**config.mk**
```make
export PLATFORM = ihp-sg13g2
export DESIGN_NAME = encrypt_frame_ctrl_flat
export DESIGN_NICKNAME = d
export VERILOG_FILES = /design/src/rtl/encrypt_frame_if.sv /design/src/rtl/encrypt_frame_ctrl.sv /design/src/flat_wrapper.sv
export SDC_FILE = /design/constraint.sdc
export NUM_CORES = 1
export LEC_CHECK = 0
export ABC_CLOCK_PERIOD_IN_PS = 1950
export BUFFER_PORTS_ARGS = -buffer_cell sg13g2_buf_2
export CAP_MARGIN = 5
export CORE_ASPECT_RATIO = 1.75
export CORE_UTILIZATION = 45
export DETAILED_ROUTE_END_ITERATION = 7
export HOLD_SLACK_MARGIN = 0.03
export PLACE_DENSITY_LB_ADDON = 0.2
export RECOVER_POWER = 100
export SLEW_MARGIN = 15
export SYNTH_ARGS = -nofsm -noshare
export SYNTH_HDL_FRONTEND = slang
export SYNTH_SLANG_ARGS = --single-unit
```
**constraint.sdc**
```tcl
create_clock -name i_clk -period 1.95 [get_ports i_clk]
set_clock_uncertainty 0.05 [all_clocks]
set_input_delay 0.0975 -clock i_clk [delete_from_list [all_inputs] [get_ports i_clk]]
set_output_delay 0.0975 -clock i_clk [all_outputs]
set_load 0.02 [all_outputs]
```
**src/rtl/encrypt_frame_if.sv**
```systemverilog
// Handshake and serial-output bundle between a byte source / encryptor and
// the frame controller. The controller connects through the slave modport.
interface encrypt_frame_if;
  logic        i_en;
  logic [7:0]  i_byte;
  logic        i_byte_valid;
  logic        o_byte_ready;
  logic        o_enc_data;
  logic        o_bit_valid;
  logic        o_sof;
  logic        o_dsof;
  logic        o_eof;
  logic        o_underrun;
  logic        o_busy;
  logic [15:0] o_frame_cnt;

  modport master (
    output i_en, i_byte, i_byte_valid,
    input  o_byte_ready, o_enc_data, o_bit_valid, o_sof, o_dsof, o_eof,
           o_underrun, o_busy, o_frame_cnt
  );

  modport slave (
    input  i_en, i_byte, i_byte_valid,
    output o_byte_ready, o_enc_data, o_bit_valid, o_sof, o_dsof, o_eof,
           o_underrun, o_busy, o_frame_cnt
  );
endinterface

```
**src/rtl/encrypt_frame_ctrl.sv**
```systemverilog
// Frame controller feeding a serial encryptor: preamble byte, FRAME_LEN
// payload bytes (MSB first, FILL_BYTE on underrun), then GAP_BITS idle zeros.
module encrypt_frame_ctrl #(
  parameter int unsigned FRAME_LEN = 4,
  parameter logic [7:0]  PREAMBLE  = 8'hA5,
  parameter int unsigned GAP_BITS  = 5,
  parameter logic [7:0]  FILL_BYTE = 8'h00
) (
  input logic            i_clk,
  input logic            i_rst_n,
  encrypt_frame_if.slave bus
);

  typedef enum logic [1:0] {IDLE, PRE, DATA, GAP} state_t;

  localparam logic [7:0] LAST_BYTE = 8'(FRAME_LEN - 1);
  localparam logic [7:0] LAST_GAP  = 8'(GAP_BITS - 1);

  state_t      r_state, w_state_nx;
  logic [2:0]  r_bit_cnt, w_bit_cnt_nx;
  // Counts payload bytes in DATA and gap bits in GAP.
  logic [7:0]  r_byte_cnt, w_byte_cnt_nx;
  logic [7:0]  r_sh, w_sh_nx;
  logic [15:0] r_frame_cnt, w_frame_cnt_nx;

  logic        w_last_bit;
  logic        w_last_byte;
  logic        w_ready;
  logic        w_bit_valid;
  logic [7:0]  w_load_byte;

  assign w_last_bit  = (r_bit_cnt == 3'd7);
  assign w_last_byte = (r_byte_cnt == LAST_BYTE);
  // A byte is taken on the last bit of the preamble and of every payload
  // byte except the final one, so the next byte shifts out with no bubble.
  assign w_ready     = w_last_bit &&
                       ((r_state == PRE) || ((r_state == DATA) && !w_last_byte));
  assign w_load_byte = bus.i_byte_valid ? bus.i_byte : FILL_BYTE;
  assign w_bit_valid = (r_state == PRE) || (r_state == DATA);

  // State, counters, shift register and frame count; async clear.
  always_ff @(posedge i_clk or negedge i_rst_n) begin
    if (!i_rst_n) begin
      r_state     <= IDLE;
      r_bit_cnt   <= 3'd0;
      r_byte_cnt  <= 8'd0;
      r_sh        <= 8'd0;
      r_frame_cnt <= 16'd0;
    end else begin
      r_state     <= w_state_nx;
      r_bit_cnt   <= w_bit_cnt_nx;
      r_byte_cnt  <= w_byte_cnt_nx;
      r_sh        <= w_sh_nx;
      r_frame_cnt <= w_frame_cnt_nx;
    end
  end

  // Next-state logic: sequencing through preamble, payload and gap.
  always_comb begin
    w_state_nx     = r_state;
    w_bit_cnt_nx   = r_bit_cnt;
    w_byte_cnt_nx  = r_byte_cnt;
    w_sh_nx        = r_sh;
    w_frame_cnt_nx = r_frame_cnt;
    case (r_state)
      IDLE: begin
        // The start check only looks at valid; the byte stays for PRE's end.
        if (bus.i_en && bus.i_byte_valid) begin
          w_state_nx    = PRE;
          w_sh_nx       = PREAMBLE;
          w_bit_cnt_nx  = 3'd0;
          w_byte_cnt_nx = 8'd0;
        end
      end
      PRE: begin
        w_bit_cnt_nx = r_bit_cnt + 3'd1;
        w_sh_nx      = {r_sh[6:0], 1'b0};
        if (w_last_bit) begin
          w_state_nx    = DATA;
          w_sh_nx       = w_load_byte;
          w_byte_cnt_nx = 8'd0;
        end
      end
      DATA: begin
        w_bit_cnt_nx = r_bit_cnt + 3'd1;
        w_sh_nx      = {r_sh[6:0], 1'b0};
        if (w_last_bit) begin
          if (w_last_byte) begin
            w_state_nx     = GAP;
            w_sh_nx        = 8'd0;
            w_byte_cnt_nx  = 8'd0;
            w_frame_cnt_nx = r_frame_cnt + 16'd1;
          end else begin
            w_sh_nx       = w_load_byte;
            w_byte_cnt_nx = r_byte_cnt + 8'd1;
          end
        end
      end
      GAP: begin
        w_bit_cnt_nx = 3'd0;
        if (r_byte_cnt == LAST_GAP) begin
          w_state_nx    = IDLE;
          w_byte_cnt_nx = 8'd0;
        end else begin
          w_byte_cnt_nx = r_byte_cnt + 8'd1;
        end
      end
      default: w_state_nx = IDLE;
    endcase
  end

  // Outputs decode registered state only, except the underrun strobe which
  // also reflects the live valid at a ready cycle.
  assign bus.o_byte_ready = w_ready;
  assign bus.o_bit_valid  = w_bit_valid;
  assign bus.o_enc_data   = w_bit_valid && r_sh[7];
  assign bus.o_sof        = (r_state == PRE) && (r_bit_cnt == 3'd0);
  assign bus.o_dsof       = (r_state == DATA) && (r_byte_cnt == 8'd0) &&
                            (r_bit_cnt == 3'd0);
  assign bus.o_eof        = (r_state == DATA) && w_last_byte && w_last_bit;
  assign bus.o_underrun   = w_ready && !bus.i_byte_valid;
  assign bus.o_busy       = (r_state != IDLE);
  assign bus.o_frame_cnt  = r_frame_cnt;

endmodule

```
**src/flat_wrapper.sv**
```systemverilog
// flat-port wrapper written by rule: the top's interface ports become plain ports
module encrypt_frame_ctrl_flat 
#(
  parameter int unsigned FRAME_LEN = 4,
  parameter logic [7:0]  PREAMBLE  = 8'hA5,
  parameter int unsigned GAP_BITS  = 5,
  parameter logic [7:0]  FILL_BYTE = 8'h00
)
  (i_clk, i_rst_n, bus_i_en, bus_i_byte, bus_i_byte_valid, bus_o_byte_ready, bus_o_enc_data, bus_o_bit_valid, bus_o_sof, bus_o_dsof, bus_o_eof, bus_o_underrun, bus_o_busy, bus_o_frame_cnt);
  encrypt_frame_if bus_i ();
  input logic i_clk;
  input logic i_rst_n;
  input wire logic [$bits(bus_i.i_en)-1:0] bus_i_en;
  input wire logic [$bits(bus_i.i_byte)-1:0] bus_i_byte;
  input wire logic [$bits(bus_i.i_byte_valid)-1:0] bus_i_byte_valid;
  output wire logic [$bits(bus_i.o_byte_ready)-1:0] bus_o_byte_ready;
  output wire logic [$bits(bus_i.o_enc_data)-1:0] bus_o_enc_data;
  output wire logic [$bits(bus_i.o_bit_valid)-1:0] bus_o_bit_valid;
  output wire logic [$bits(bus_i.o_sof)-1:0] bus_o_sof;
  output wire logic [$bits(bus_i.o_dsof)-1:0] bus_o_dsof;
  output wire logic [$bits(bus_i.o_eof)-1:0] bus_o_eof;
  output wire logic [$bits(bus_i.o_underrun)-1:0] bus_o_underrun;
  output wire logic [$bits(bus_i.o_busy)-1:0] bus_o_busy;
  output wire logic [$bits(bus_i.o_frame_cnt)-1:0] bus_o_frame_cnt;
  assign bus_i.i_en = bus_i_en;
  assign bus_i.i_byte = bus_i_byte;
  assign bus_i.i_byte_valid = bus_i_byte_valid;
  assign bus_o_byte_ready = bus_i.o_byte_ready;
  assign bus_o_enc_data = bus_i.o_enc_data;
  assign bus_o_bit_valid = bus_i.o_bit_valid;
  assign bus_o_sof = bus_i.o_sof;
  assign bus_o_dsof = bus_i.o_dsof;
  assign bus_o_eof = bus_i.o_eof;
  assign bus_o_underrun = bus_i.o_underrun;
  assign bus_o_busy = bus_i.o_busy;
  assign bus_o_frame_cnt = bus_i.o_frame_cnt;
  encrypt_frame_ctrl #(.FRAME_LEN(FRAME_LEN), .PREAMBLE(PREAMBLE), .GAP_BITS(GAP_BITS), .FILL_BYTE(FILL_BYTE)) u_core (.i_clk(i_clk), .i_rst_n(i_rst_n), .bus(bus_i));
endmodule
```
**ihp-sg13g2_excerpts/config.mk**
```make
# From ihp-sg13g2/config.mk (excerpt)
# The design's config.mk overrides what is set with ?=.
export DONT_USE_CELLS += \
sg13g2_lgcp_1 \
sg13g2_sighold \
sg13g2_slgcp_1 \
sg13g2_dfrbp_2
export IO_PLACER_V ?= Metal2
export IO_PLACER_H ?= Metal3
export CORE_MARGIN ?= 17.5
export PLACE_DENSITY ?= 0.65
export MIN_ROUTING_LAYER    ?= Metal2
export MAX_ROUTING_LAYER    ?= Metal5
```
**ihp-sg13g2_excerpts/tech.lef**
```lef
# From ihp-sg13g2/lef/sg13g2_tech.lef (excerpt)
LAYER Metal1
  TYPE ROUTING ;
  DIRECTION HORIZONTAL ;
  PITCH 0.42 ;
  WIDTH 0.16 ;
END Metal1
LAYER Metal2
  TYPE ROUTING ;
  DIRECTION VERTICAL ;
  PITCH 0.48 ;
  WIDTH 0.20 ;
END Metal2
LAYER Metal3
  TYPE ROUTING ;
  DIRECTION HORIZONTAL ;
  PITCH 0.42 ;
  WIDTH 0.20 ;
END Metal3
LAYER Metal4
  TYPE ROUTING ;
  DIRECTION VERTICAL ;
  PITCH 0.48 ;
  WIDTH 0.20 ;
END Metal4
LAYER Metal5
  TYPE ROUTING ;
  DIRECTION HORIZONTAL ;
  PITCH 0.42 ;
  WIDTH 0.20 ;
END Metal5
# From ihp-sg13g2/lef/sg13g2_stdcell.lef (excerpt)
SITE CoreSite
  CLASS CORE ;
  SIZE 0.48 BY 3.78 ;
END CoreSite
```
**ihp-sg13g2_excerpts/setRC.tcl**
```tcl
# From ihp-sg13g2/setRC.tcl (excerpt)
# Resistance in kohm and capacitance in pF, per um of wire. Final timing uses extracted values instead.
set_layer_rc -layer Metal2 -resistance 2.53519E-03 -capacitance 1.69121E-04
set_layer_rc -layer Metal3 -resistance 1.54329E-03 -capacitance 1.82832E-04
set_layer_rc -layer Metal4 -resistance 6.31424E-04 -capacitance 1.66454E-04
set_layer_rc -layer Metal5 -resistance 6.84051E-04 -capacitance 8.57431E-05
set_wire_rc -signal -resistance 2.07259E-03 -capacitance 1.73072E-04
set_wire_rc -clock -resistance 2.48603E-03 -capacitance 1.44812E-04
```
**ihp-sg13g2_excerpts/cells.lib**
```liberty
/* Parts of the Liberty data used for synthesis and timing (excerpt, values as in the source). It
   holds, for a selection of cell families, the type with the most total area after synthesis of the
   first run. Some cells of the worst setup path after layout of the first run are included. Delay
   tables are given for some arcs of that path, cut to the rows and columns near its slews and
   loads. Of an arc's conditions, only those that set its delay on the path are kept. The other
   tables are samples, cut to their first index points. Everything else is left out. */
/* ihp-sg13g2/lib/sg13g2_stdcell_typ_1p20V_25C.lib */
library (sg13g2_stdcell_typ_1p20V_25C) {
  delay_model : table_lookup;
  capacitive_load_unit (1,pf);
  leakage_power_unit : "1pW";
  time_unit : "1ns";
  voltage_unit : "1V";
  nom_temperature : 25;
  nom_voltage : 1.2;
  operating_conditions (sg13g2_stdcell_typ_1p20V_25C) {
    process : 1;
    temperature : 25;
    voltage : 1.2;
  }
  lu_table_template (TIMING_DELAY_7x7ds1) {
    variable_1 : input_net_transition;
    variable_2 : total_output_net_capacitance;
  }
  power_lut_template (passive_POWER_7x1ds1) {
    variable_1 : input_transition_time;
  }
  cell (sg13g2_a21oi_1) {
    area : 9.072;
    pin (Y) {
      direction : "output";
      function : "!((A1*A2)+B1)";
      timing () {
        related_pin : "B1";
        timing_sense : negative_unate;
        timing_type : combinational;
        when : "(A1 * !A2)";
        cell_fall (TIMING_DELAY_7x7ds1) {
          index_1 ("0.0186, 0.0966");
          index_2 ("0.001, 0.0234, 0.039");
          values ( \
            "0.0222611, 0.0743531, 0.10908", \
            "0.0440485, 0.120523, 0.158282" \
          );
        }
      }
    }
    pin (A1) {
      direction : "input";
      capacitance : 0.00301392;
      rise_capacitance : 0.00298592;
      fall_capacitance : 0.00304192;
    }
    pin (A2) {
      direction : "input";
      capacitance : 0.00304949;
      rise_capacitance : 0.00309582;
      fall_capacitance : 0.00300316;
    }
    pin (B1) {
      direction : "input";
      capacitance : 0.00287829;
      rise_capacitance : 0.0029488;
      fall_capacitance : 0.00280779;
    }
  }
  cell (sg13g2_and4_1) {
    area : 14.5152;
    cell_leakage_power : 151.909;
    pin (X) {
      direction : "output";
      function : "(A*B*C*D)";
    }
    pin (A) {
      direction : "input";
      capacitance : 0.00236977;
      rise_capacitance : 0.0023564;
      fall_capacitance : 0.00238314;
    }
    pin (B) {
      direction : "input";
      capacitance : 0.00249579;
      rise_capacitance : 0.00253026;
      fall_capacitance : 0.00246131;
    }
    pin (C) {
      direction : "input";
      capacitance : 0.00249119;
      rise_capacitance : 0.00253497;
      fall_capacitance : 0.00244741;
    }
    pin (D) {
      direction : "input";
      capacitance : 0.00249915;
      rise_capacitance : 0.00255237;
      fall_capacitance : 0.00244592;
    }
  }
  cell (sg13g2_dfrbpq_1) {
    area : 48.9888;
    cell_leakage_power : 510.516;
    pin (Q) {
      direction : "output";
      function : "IQ";
    }
    pin (CLK) {
      direction : "input";
      capacitance : 0.00276968;
      rise_capacitance : 0.00296935;
      fall_capacitance : 0.00253673;
      internal_power () {
        rise_power (passive_POWER_7x1ds1) {
          index_1 ("0.0186, 0.0966, 0.174");
          values ( \
            "0.0110468, 0.0106605, 0.0106869" \
          );
        }
      }
    }
    pin (D) {
      direction : "input";
      capacitance : 0.00141962;
      rise_capacitance : 0.00140953;
      fall_capacitance : 0.00142972;
    }
    pin (RESET_B) {
      direction : "input";
      capacitance : 0.00508666;
      rise_capacitance : 0.00509659;
      fall_capacitance : 0.00507838;
    }
    ff (IQ,IQN) {
      clear : "RESET_B'";
      clocked_on : "CLK";
      next_state : "D";
    }
  }
  cell (sg13g2_mux2_1) {
    area : 18.144;
    pin (X) {
      direction : "output";
      function : "(!S*A0)+(S*A1)";
      timing () {
        related_pin : "A0";
        timing_sense : positive_unate;
        timing_type : combinational;
        cell_fall (TIMING_DELAY_7x7ds1) {
          index_1 ("0.0186, 0.0966");
          index_2 ("0.001, 0.0234, 0.039");
          values ( \
            "0.0971854, 0.171616, 0.209093", \
            "0.128783, 0.204304, 0.241968" \
          );
        }
      }
    }
    pin (A0) {
      direction : "input";
      capacitance : 0.00278055;
      rise_capacitance : 0.00282301;
      fall_capacitance : 0.00273808;
    }
    pin (A1) {
      direction : "input";
      capacitance : 0.00288461;
      rise_capacitance : 0.0029269;
      fall_capacitance : 0.00284232;
    }
    pin (S) {
      direction : "input";
      capacitance : 0.00505031;
      rise_capacitance : 0.00509659;
      fall_capacitance : 0.00500403;
    }
  }
  cell (sg13g2_nand2_1) {
    area : 7.2576;
    cell_leakage_power : 81.2456;
    pin (Y) {
      direction : "output";
      function : "!(A*B)";
    }
    pin (A) {
      direction : "input";
      capacitance : 0.00288593;
      rise_capacitance : 0.00292764;
      fall_capacitance : 0.00284422;
    }
    pin (B) {
      direction : "input";
      capacitance : 0.00297812;
      rise_capacitance : 0.00309603;
      fall_capacitance : 0.0028602;
    }
  }
  cell (sg13g2_nand3_1) {
    area : 9.072;
    pin (Y) {
      direction : "output";
      function : "!(A*B*C)";
      timing () {
        related_pin : "B";
        timing_sense : negative_unate;
        timing_type : combinational;
        cell_fall (TIMING_DELAY_7x7ds1) {
          index_1 ("0.0186, 0.0966, 0.174");
          index_2 ("0.0234, 0.039, 0.0648");
          values ( \
            "0.188643, 0.281644, 0.435409", \
            "0.223065, 0.316535, 0.470481", \
            "0.254611, 0.349713, 0.504202" \
          );
        }
      }
    }
    pin (A) {
      direction : "input";
      capacitance : 0.00287977;
      rise_capacitance : 0.00291574;
      fall_capacitance : 0.0028438;
    }
    pin (B) {
      direction : "input";
      capacitance : 0.00300949;
      rise_capacitance : 0.00311491;
      fall_capacitance : 0.00290407;
    }
    pin (C) {
      direction : "input";
      capacitance : 0.00297917;
      rise_capacitance : 0.00310025;
      fall_capacitance : 0.00285809;
    }
  }
  cell (sg13g2_nor4_1) {
    area : 10.8864;
    pin (Y) {
      direction : "output";
      function : "!(A+B+C+D)";
      timing () {
        related_pin : "D";
        timing_sense : negative_unate;
        timing_type : combinational;
        cell_rise (TIMING_DELAY_7x7ds1) {
          index_1 ("0.174, 0.3294");
          index_2 ("0.0234, 0.039, 0.0648");
          values ( \
            "0.393262, 0.577371, 0.881373", \
            "0.450934, 0.636209, 0.939482" \
          );
        }
      }
    }
    pin (A) {
      direction : "input";
      capacitance : 0.00298675;
      rise_capacitance : 0.0029524;
      fall_capacitance : 0.00302109;
    }
    pin (B) {
      direction : "input";
      capacitance : 0.003003;
      rise_capacitance : 0.00299387;
      fall_capacitance : 0.00301212;
    }
    pin (C) {
      direction : "input";
      capacitance : 0.00297233;
      rise_capacitance : 0.00298617;
      fall_capacitance : 0.00295848;
    }
    pin (D) {
      direction : "input";
      capacitance : 0.00283259;
      rise_capacitance : 0.00292446;
      fall_capacitance : 0.00274073;
    }
  }
  cell (sg13g2_o21ai_1) {
    area : 9.072;
    cell_leakage_power : 126.64;
    pin (Y) {
      direction : "output";
      function : "!((A1+A2)*B1)";
    }
    pin (A1) {
      direction : "input";
      capacitance : 0.00337155;
      rise_capacitance : 0.00346418;
      fall_capacitance : 0.00327892;
    }
    pin (A2) {
      direction : "input";
      capacitance : 0.0033406;
      rise_capacitance : 0.00352754;
      fall_capacitance : 0.00315366;
    }
    pin (B1) {
      direction : "input";
      capacitance : 0.00320963;
      rise_capacitance : 0.00329962;
      fall_capacitance : 0.00311964;
    }
  }
  cell (sg13g2_xnor2_1) {
    area : 14.5152;
    cell_leakage_power : 194.767;
    pin (Y) {
      direction : "output";
      function : "!(A^B)";
    }
    pin (A) {
      direction : "input";
      capacitance : 0.00562179;
      rise_capacitance : 0.00565498;
      fall_capacitance : 0.0055886;
    }
    pin (B) {
      direction : "input";
      capacitance : 0.00508831;
      rise_capacitance : 0.00510961;
      fall_capacitance : 0.00506701;
    }
  }
}
```
; ---- The excerpt's cells in the synthesized netlist of the first run
[synth_cells_by_type]
columns = lib_cell, n, total_area_um2
row1 = dfrbpq_1, 37, 1812.6
row2 = xnor2_1, 15, 217.7
row3 = nand2_1, 18, 130.6
row4 = o21ai_1, 14, 127.0
row5 = and4_1, 7, 101.6
row6 = nand3_1, 11, 99.8
row7 = a21oi_1, 10, 90.7
row8 = mux2_1, 2, 36.3
row9 = nor4_1, 1, 10.9
row10 = types not in the excerpt (16), 93, 965.0
row11 = total, 208, 3592.3

; ---- Cell delays on the worst setup path of the routed design of the first run
; Extracted parasitics: loads include the wires, and delays are computed at the effective capacitance, not at the whole load.
[layout_path_start]
path_kind = reg2reg
launch_clk_at_ns = 0.2272
[layout_arcs]
columns = lib_cell, pins, edges, wire_delay_in_ns, input_transition_ns, load_pF, arc_delay_ns
row1 = dfrbpq_1, CLK to Q, rise to rise, 0.0000, 0.0436, 0.0323, 0.2585
row2 = nand3_1, B to Y, rise to fall, 0.0001, 0.1364, 0.0313, 0.2867
row3 = nor4_1, D to Y, fall to rise, 0.0007, 0.2754, 0.0350, 0.5680
row4 = buf_1, A to X, rise to rise, 0.0005, 0.6259, 0.0135, 0.2128
row5 = a21oi_1, B1 to Y, rise to fall, 0.0002, 0.0757, 0.0047, 0.0497
row6 = mux2_1, A0 to X, fall to fall, 0.0000, 0.0774, 0.0019, 0.1240
[layout_capture]
t_arrival_ns = 1.7285
t_required_ns = 2.0109
path_slack_ns = 0.2824

==> flow_summary.json, run 1 <==
{
  "yosysMostFrequentCell": "dfrbpq_1",
  "synth_cell_types": 25,
  "initial_core_util": 0.4714,
  "min_to": "u_core.r_sh[6]",
  "htree_levels": 3,
  "root_buffer": "buf_4",
  "grt.total_usage": 0.06268,
  "worstSetupStartpoint": "u_core.r_bit_cnt[0]",
  "syn_area_per_cell_um2": 17.27,
  "synth_area_leaders": "dfrbpq_1 50%, xnor2_1 6.1%, nand2_1 3.6%, o21ai_1 3.5%, nand4_1 3.3%",
  "syn_area_um2": 3593,
  "post-cts-setup-buffers": 0,
  "dpl.hpwl_mm": 5.090,
  "placementRows": 30,
  "synth-seq-cells": 37,
  "cp-start-kind": "register",
  "ant_nets": 0,
  "antenna_found_initial": 0,
  "busiest_layer": "Metal2",
  "coreArea_um2": 7620,
  "drc_errors": 0,
  "synth_commonest_cells": "37 x dfrbpq_1, 18 x nand2_1, 15 x xnor2_1",
  "vias_per_cell": 5.981,
  "status": "finished clean",
  "overflow": 0,
  "synth_top_area_share": 0.5046,
  "syn_inst": 208,
  "worst_setup_path_end_kind": "register",
  "drive_gt1_frac": 0.07955,
  "metal3_usage": 0.08173,
  "min_from": "bus_i_byte[6]",
  "drv_fanout": 0,
  "clkLatencyLatePin_ns": 0.23,
  "p_total_w": 0.002286,
  "instances_no_fill": 264,
  "drtIter0Drc": 56,
  "gp_congestion": 0.5038,
  "die-area_um2": 15710,
  "fill_cells": 458,
  "clk_pin_slew_ns": 0.04,
  "nNetsFinal": 275,
  "hold_violations": 0,
  "path_delay_family": "simple AND/OR/NAND/NOR gates",
  "grtUsagemetal4": 0.002782,
  "leakage_nw": 236.5,
  "dp_cells": 250,
  "fmax_mhz": 599.7,
  "ys.warnings.count": 1,
  "crit_chain": "nand3_1, nor4_1, buf_1, a21oi_1, mux2_1",
  "cts_resized": 0,
  "tightest_slew_ns": 0.6259,
  "grt_util_metal2": 0.1799,
  "grt_pass1_wl_mm": 10.57,
  "yosys_most_used_dff": "dfrbpq_1",
  "vdd_drop_max_v": 0.004974,
  "totalWireLength_mm": 6.510,
  "syn_nets": 220,
  "wl_per_cell_um": 24.66,
  "cp_slowest_stage_delay_ns": 0.57,
  "finalSetupTns_ns": 0,
  "reg2reg_depth": 5,
  "drv_cap": 0,
  "grt_max_degree": 9,
  "synth_area_leader_cell": "dfrbpq_1",
  "die_w_um": 102.5,
  "io_buffers": 35,
  "worst-path-max-fanout": 8,
  "cts_inserted_buffers": 9,
  "cts.sink_count": 37,
  "fin_crit_ns": 1.668,
  "period_share": 0.8552,
  "r2r-start": "u_core.r_bit_cnt[0]",
  "reg2reg_slack_ns": 0.28,
  "rsz0062_at_grt": "false",
  "clockBufferDepth": 2,
  "worst_path_max_delay_cell": "nor4_1",
  "path_buf_inv": 1,
  "max-slew-margin-rel": 0.7504,
  "drv_slew": 0,
  "area_delta_synth_final_pct": 12.88,
  "grt_pass1_vias": 1634,
  "num_io_pins": 36,
  "drt_first_pass_iters": 4,
  "r2r-end": "u_core.r_sh[2]",
  "cp.arrival_ns": 1.73,
  "p_per_area_nw_per_um2": 563.7,
  "yosysSeqAreaShare": 0.5046,
  "die_y_um": 153.2,
  "path_class": "register to register",
  "crit_required_ns": 2.01,
  "holdCritPathClass": "input pin to register",
  "setup_violations": 0,
  "min_path_cells": 4,
  "num_antenna_cells": 0,
  "cts_tree": "done",
  "vias": 1579,
  "taps": 0
}
-- tightest hold or removal path: stages --
cell	delay [ns]
buf_2	0.06
and3_1	0.07
a21oi_1	0.05
o21ai_1	0.05
-- flip-flops by register name (all words and copies together) (netlist names) --
register                flops
u_core.r_sh                 8
u_core.r_byte_cnt           8
u_core.r_bit_cnt            3
u_core.bus.o_frame_cnt     16
u_core.r_state              2
-- report_power, final --
part           internal [W]  switching [W]
Sequential          0.00122      0.0000686
Combinational      0.000260       0.000391
Clock              0.000174       0.000177
-- logic make-up after synthesis --
kind of cell    after synthesis  synth area share
flops                        37            0.5046
buf+inv                      19           0.04243
simple gates                 90            0.2465
compound gates               37            0.1035
xor+xnor                     23           0.09294
mux                           2           0.01010
-- cell usage in the layout (no fill, tap or decap) --
cell type and count:
buf_1 43, dfrbpq_1 37, nand2_1 18, xnor2_1 15
o21ai_1 14, nor2_1 12, inv_1 11, nand4_1 11
nand3_1 11, a21oi_1 10, buf_2 10, buf_4 9
xor2_1 8, and2_1 8, a21o_1 7, and4_1 7
and3_1 6, a22oi_1 6, nand2b_1 4, nor3_1 3
nor2b_1 3, nor4_2 2, or2_1 2, nor4_1 2
mux2_1 2, dlygate4sd3_1 2, nand3b_1 1
-- routing by layer --
metal | share of wire | wire [µm]
Metal5 | 0 | 0
Metal4 | 0.027 | 177
Metal3 | 0.39 | 2515
Metal2 | 0.59 | 3817
-- cell type report --
class / instances / area (µm²) / area share
Clock buffer: 9 / 130.6 / 0.03221
Clock inverter: 3 / 16.33 / 0.004027
Inverter: 8 / 43.55 / 0.01074
Multi-Input combinational cell: 152 / 1617 / 0.3987
Sequential cell: 37 / 1813 / 0.4470
Timing Repair Buffer: 55 / 435.5 / 0.1074
-- worst max path at each step --
| stage | endpoint | slack, ns | depth (start not counted) |
|---|---|---|---|
| finish | u_core.r_sh[2] | 0.28 | 5 |
| global route | u_core.r_sh[2] | 0.16 | 5 |
| CTS | bus_o_underrun | 0.36 | 7 |
| detailed placement | u_core.r_byte_cnt[3] | 0.43 | 6 |
| global placement | u_core.r_byte_cnt[3] | 0.47 | 6 |
| floorplan | u_core.bus.o_frame_cnt[9] | 0.58 | 6 |
-- stage by stage --
step                hold slack, ns  setup WS [ns]  area (µm²)    util
floorplan                   0.1445         0.5824        3593       -
global placement            0.2218         0.4652        3932  0.5160
detailed placement          0.2253         0.4278        3932  0.5160
CTS                        0.06934         0.3632        4111  0.5395
global route               0.07033         0.1561        4055  0.5321
finish                     0.07898         0.2824        4055  0.5321
-- timing repair --
item	in CTS	in global routing
setup endpoints to repair	0	0
endpoints found under the hold margin	4	0
hold buffers	2	0
Note: power is estimated with default switching activity, not from simulation.
==> inputs of run 2 (changes only) <==
--- a/config.mk
+++ b/config.mk
@@ -5,7 +5,7 @@
 export SDC_FILE = /design/constraint.sdc
 export NUM_CORES = 1
 export LEC_CHECK = 0
-export ABC_CLOCK_PERIOD_IN_PS = 1950
+export ABC_CLOCK_PERIOD_IN_PS = 1350
 export BUFFER_PORTS_ARGS = -buffer_cell sg13g2_buf_2
 export CAP_MARGIN = 5
 export CORE_ASPECT_RATIO = 1.75
==> constraint.sdc (replaced) <==
create_clock -name i_clk -period 1.35 [get_ports i_clk]
set_clock_uncertainty 0.05 [all_clocks]
set_input_delay 0.0675 -clock i_clk [delete_from_list [all_inputs] [get_ports i_clk]]
set_output_delay 0.0675 -clock i_clk [all_outputs]
set_load 0.02 [all_outputs]
==> run 2 against run 1 <==
The run now ends with setup timing unresolved. First-iteration DRC count grew 150%. Critical path depth is 2 higher. Sequential power up 45%. Flip-flop and latch count did not move. Die area unchanged. Wire length is 3.0% higher. Final cell count is 8.7% higher. Via count increased by 7.2%. Register-to-register slack got worse by 0.27 ns. Largest cell class unchanged. Largest power group unchanged.
==> flow_summary.json, run 2 (synthesis gave the netlist of run 1 again) <==
{
  "status": "finished, violations left",
  "violations": "setup timing",
  "wl_per_cell_um": 23.37,
  "worst_slack_ns": -0.04079,
  "grt.total_usage": 0.06367,
  "max-slew-margin-rel": 0.8968,
  "taps": 0,
  "grt_pass1_vias": 1680,
  "grt_max_degree": 9,
  "rsz0062_at_grt": "true",
  "fin_crit_ns": 1.391,
  "layout_commonest_cell": "buf_1",
  "finish.instance_area_um2": 4266,
  "period_share": 1.030,
  "die_y_um": 153.2,
  "fill_cells": 444,
  "clkLatencyLatePin_ns": 0.23,
  "ant_nets": 0,
  "largest_register_ffs": 16,
  "dpl-instance-area_um2": 4024,
  "gp_congestion": 0.5049,
  "fmax_mhz": 719.0,
  "p_total_w": 0.003341,
  "holdCritPathClass": "input pin to register",
  "cts_inserted_buffers": 9,
  "cp-start-kind": "register",
  "die_w_um": 102.5,
  "drv_cap": 0,
  "leakage_nw": 226.7,
  "cp.arrival_ns": 1.27,
  "tightest_slew_ns": 0.2589,
  "most-common-layout-cells": "56 x buf_1, 34 x dfrbpq_1, 19 x buf_2",
  "post-route-util": 0.5598,
  "multiInputGateArea_um2": 1622,
  "vias_per_cell": 5.895,
  "clockBufferDepth": 2,
  "p_per_area_nw_per_um2": 783.1,
  "clk_pin_slew_ns": 0.04,
  "drtIter0Drc": 138,
  "dpl.hpwl_mm": 5.164,
  "totalWireLength_mm": 6.708,
  "die-area_um2": 15710,
  "grt_pass1_wl_mm": 10.73,
  "root_buffer": "buf_4",
  "vdd_drop_max_v": 0.004736,
  "num_antenna_cells": 0,
  "num_io_pins": 36,
  "setup_violations": 2,
  "drive_gt1_frac": 0.1289,
  "drv_fanout": 0,
  "htree_levels": 3,
  "hold_violations": 0,
  "drt_first_pass_iters": 4,
  "coreArea_um2": 7620,
  "io_buffers": 35,
  "path_class": "register to output port",
  "crit_required_ns": 1.23,
  "area_delta_synth_final_pct": 18.74,
  "worst-path-max-fanout": 4,
  "preCtsSetupSlack_ns": 0.04601,
  "drc_errors": 0,
  "vias": 1692,
  "placementRows": 30,
  "initial_core_util": 0.4714,
  "overflow": 0,
  "drv_slew": 0,
  "cts_tree": "done",
  "antenna_found_initial": 0,
  "worst_setup_path_end_kind": "output port",
  "nNetsFinal": 298,
  "regArea_um2": 1818,
  "cts.sink_count": 37
}
[run 2: cell count changes in the layout (fill, tap and decap cells not counted), sizes merged]
cell / change
buf: +23
[run 2: through the flow]
step / TNS (ns) / cells / hold slack [ns]
after CTS: -0.01025 / 282 / 0.04002
final: -0.05813 / 287 / 0.05273
after global placement: 0 / 262 / 0.2042
after detailed placement: 0 / 262 / 0.2094
after global routing: -0.6041 / 287 / 0.04150
after floorplan: 0 / 208 / 0.1145
[run 2: final timing paths]
path | slack (ns) | cells past startpoint | start | endpoint
setup reg to reg | 0.01 | 8 | u_core.r_byte_cnt[4] | u_core.bus.o_frame_cnt[3]
hold reg to reg | 0.23 | 1 | u_core.bus.o_frame_cnt[15] | u_core.bus.o_frame_cnt[15]
min in group asynchronous | 0.40 | 2 | i_rst_n | u_core.r_state[1]
hold / removal | 0.05 | 4 | bus_i_byte[3] | u_core.r_sh[3]
max in group asynchronous | 0.32 | 4 | i_rst_n | u_core.bus.o_frame_cnt[5]
setup / recovery | -0.04 | 7 | u_core.r_byte_cnt[6] | bus_o_underrun
[run 2: layout make-up]
type	instances	area share
Clock buffer	9	0.03063
Clock inverter	3	0.003828
Inverter	8	0.01021
Multi-Input combinational cell	152	0.3803
Sequential cell	37	0.4262
Timing Repair Buffer	78	0.1489
[run 2: report_power, final]
part	total [W]	internal, W	switching, W
combinational	0.000988	0.000418	0.000570
clock	0.000497	0.000250	0.000246
sequential	0.00186	0.00176	0.0000958
total	0.00334	0.00243	0.000912
[run 2: metal layers]
metal / part of all wire / wire [µm] / vias to the layer above / GRT usage
Metal1: - / - / 914 / -
Metal2: 0.60 / 3998 / 759 / 0.1821
Metal3: 0.39 / 2618 / 19 / 0.08562
Metal4: 0.014 / 92 / 0 / 0
Metal5: 0 / 0 / - / 0
[run 2: timing repair]
action                                  in CTS  in global routing
setup buffers                                6                  8
endpoints found under the setup margin       2                 23
pin swaps                                    2                  7
gates resized for setup                      5                  7
cloned                                       0                  0
hold endpoints to repair                     4                  0
hold buffers                                 2                  0
[run 2: critical path, stage by stage, from the launching register on]
cell,delay (ns)
dfrbpq_1,0.22
nor2_1,0.12
nand4_1,0.16
buf_2,0.12
a21o_1,0.15
and2_1,0.10
nor2b_1,0.08
buf_2,0.10
==> inputs of run 3 (changes only) <==
--- a/config.mk
+++ b/config.mk
@@ -8,7 +8,7 @@
 export ABC_CLOCK_PERIOD_IN_PS = 1350
 export BUFFER_PORTS_ARGS = -buffer_cell sg13g2_buf_2
 export CAP_MARGIN = 5
-export CORE_ASPECT_RATIO = 1.75
+export CORE_ASPECT_RATIO = 1.4
 export CORE_UTILIZATION = 45
 export DETAILED_ROUTE_END_ITERATION = 7
 export HOLD_SLACK_MARGIN = 0.03
==> run 3 against run 2 <==
The flow now finishes without violations. Fmax increased by 4.5%. Combinational power increased by 1%. First-iteration DRC count decreased by 24%. Total power about the same. Register-to-register slack improved by 0.03 ns. Utilization decreased by 0.52 points. Flip-flop and latch count unchanged. Via count decreased by 2.6%. Sequential power about the same. Critical path depth unchanged. Design area decreased by 0.64%. Clock power increased by 1%. Largest cell class unchanged.
==> flow_summary.json, run 3 (synthesis gave the netlist of run 1 again) <==
{
  "status": "finished clean",
  "num_io_pins": 36,
  "dpl.hpwl_mm": 4.990,
  "cts.sink_count": 37,
  "cts_inserted_buffers": 9,
  "drt_first_pass_iters": 4,
  "area_delta_synth_final_pct": 17.98,
  "dp_cells": 261,
  "tightest_slew_ns": 0.3018,
  "cp_slowest_stage_delay_ns": 0.19,
  "die-area_um2": 15550,
  "drtIter0Drc": 105,
  "wl_per_cell_um": 23.16,
  "rsz0062_at_grt": "true",
  "path_delay_family": "simple AND/OR/NAND/NOR gates",
  "nNetsFinal": 292,
  "holdCritPathClass": "input pin to register",
  "fin_crit_ns": 1.331,
  "p_sw_w": 0.0009109,
  "swShare": 0.2727,
  "vdd_drop_max_v": 0.01149,
  "placementRows": 27,
  "drive_gt1_frac": 0.1352,
  "hold_violations": 0,
  "max-slew-margin-rel": 0.8796,
  "path_class": "register to output port",
  "clockBufferDepth": 2,
  "drv_cap": 0,
  "cp.arrival_ns": 1.21,
  "grt.total_usage": 0.06181,
  "path_buf_inv": 3,
  "p_per_area_nw_per_um2": 788.1,
  "fmax_mhz": 751.1,
  "drc_errors": 0,
  "p_int_w": 0.002429,
  "totalWireLength_mm": 6.509,
  "die_w_um": 110.5,
  "htree_levels": 3,
  "taps": 0,
  "clkPwrFrac": 0.150,
  "instances_no_fill": 281,
  "metal3_length_mm": 2.644,
  "die_y_um": 140.7,
  "grt_pass1_wl_mm": 10.35,
  "worst-path-max-fanout": 2,
  "p_seq_frac": 0.551,
  "num_antenna_cells": 0,
  "finalSetupTns_ns": 0,
  "largest_register_ffs": 16,
  "metal4WireLength_um": 82,
  "grt_pass1_vias": 1646,
  "root_buffer": "buf_4",
  "most-common-layout-cells": "50 x buf_1, 35 x dfrbpq_1, 18 x nand2_1, 18 x buf_2, 15 x xnor2_1",
  "crit_required_ns": 1.23,
  "drv_slew": 0,
  "cts_tree": "done",
  "vias_per_cell": 5.865,
  "setup_violations": 0,
  "metal2_length_mm": 3.783,
  "vias": 1648,
  "antenna_found_initial": 0,
  "grt_max_degree": 9,
  "worst_path_max_delay_cell": "dfrbpq_1",
  "crit_chain": "nor4_2, nand4_1, buf_2, a21o_1, and2_2, buf_1, buf_8",
  "combPwrFrac": 0.299,
  "io_buffers": 35,
  "overflow": 0,
  "leakage_nw": 229.3,
  "ant_nets": 0,
  "coreArea_um2": 7642,
  "drv_fanout": 0,
  "clkLatencyLatePin_ns": 0.22,
  "worst_setup_path_end_kind": "output port",
  "gp_congestion": 0.4708,
  "period_share": 0.9862,
  "layout_commonest_cell": "buf_1",
  "cp-start-kind": "register",
  "initial_core_util": 0.4701,
  "clk_pin_slew_ns": 0.04
}
run 3: through the flow:
| stage | instance area, µm² | total power (W) | util | hold slack (ns) | setup WS (ns) |
|---|---|---|---|---|---|
| detailed placement | 4019 | 0.002846 | 0.5259 | 0.2106 | 0.07410 |
| CTS | 4222 | 0.003358 | 0.5525 | 0.04131 | 0.002707 |
| global route | 4238 | 0.003532 | 0.5546 | 0.04811 | -0.1009 |
| global placement | 4019 | 0.002834 | 0.5259 | 0.2017 | 0.09990 |
| finish | 4238 | 0.003340 | 0.5546 | 0.04958 | 0.01866 |
| floorplan | 3593 | 0.002558 | - | 0.1145 | 0.0009766 |
run 3: worst paths after layout:
| path | depth (start not counted) | end | slack [ns] | startpoint |
|---|---|---|---|---|
| max | 7 | bus_o_byte_ready | 0.02 | u_core.r_byte_cnt[4] |
| min | 4 | u_core.r_sh[3] | 0.05 | bus_i_byte[3] |
| max reg2reg | 7 | u_core.bus.o_frame_cnt[3] | 0.04 | u_core.r_byte_cnt[4] |
| min reg2reg | 1 | u_core.bus.o_frame_cnt[15] | 0.23 | u_core.bus.o_frame_cnt[15] |
| max in group asynchronous | 4 | u_core.bus.o_frame_cnt[3] | 0.26 | i_rst_n |
| min in group asynchronous | 2 | u_core.r_bit_cnt[1] | 0.45 | i_rst_n |
run 3: repair_timing:
action	in CTS	in global routing
setup buffers	2	5
endpoints found under the setup margin	2	16
hold buffers	2	0
pin swaps	2	5
gates resized for setup	4	10
hold endpoints to repair	5	0
run 3: routing by layer:
| metal | GRT usage | up-vias | part of all wire |
|---|---|---|---|
| Metal1 | - | 905 | - |
| Metal2 | 0.1705 | 724 | 0.58 |
| Metal3 | 0.08784 | 19 | 0.41 |
| Metal4 | 0 | 0 | 0.013 |
| Metal5 | 0 | - | 0 |
run 3: power by group through the flow:
stage | Sequential [W] | Combinational, W | Clock, W
after global routing | 0.00186 | 0.00112 | 0.000559
after CTS | 0.00184 | 0.00101 | 0.000512
final | 0.00184 | 0.000999 | 0.000502
after detailed placement | 0.00186 | 0.000989 | 0
after global placement | 0.00186 | 0.000979 | 0
after floorplan | 0.00184 | 0.000720 | 0
run 3: final cells by class:
type                            count  area (µm²)
Sequential cell                    37        1816
Clock buffer                        9       130.6
Clock inverter                      3       16.33
Multi-Input combinational cell    152        1635
Timing Repair Buffer               72       596.9
Fill cell                         447        3404
Inverter                            8       43.55
run 3: worst register-to-register path, stage by stage, from the launching register on:
cell      delay [ns]
dfrbpq_1        0.19
nor4_2          0.16
buf_1           0.10
nand2_1         0.08
nor4_2          0.12
buf_1           0.21
nand4_1         0.17
xnor2_1         0.11
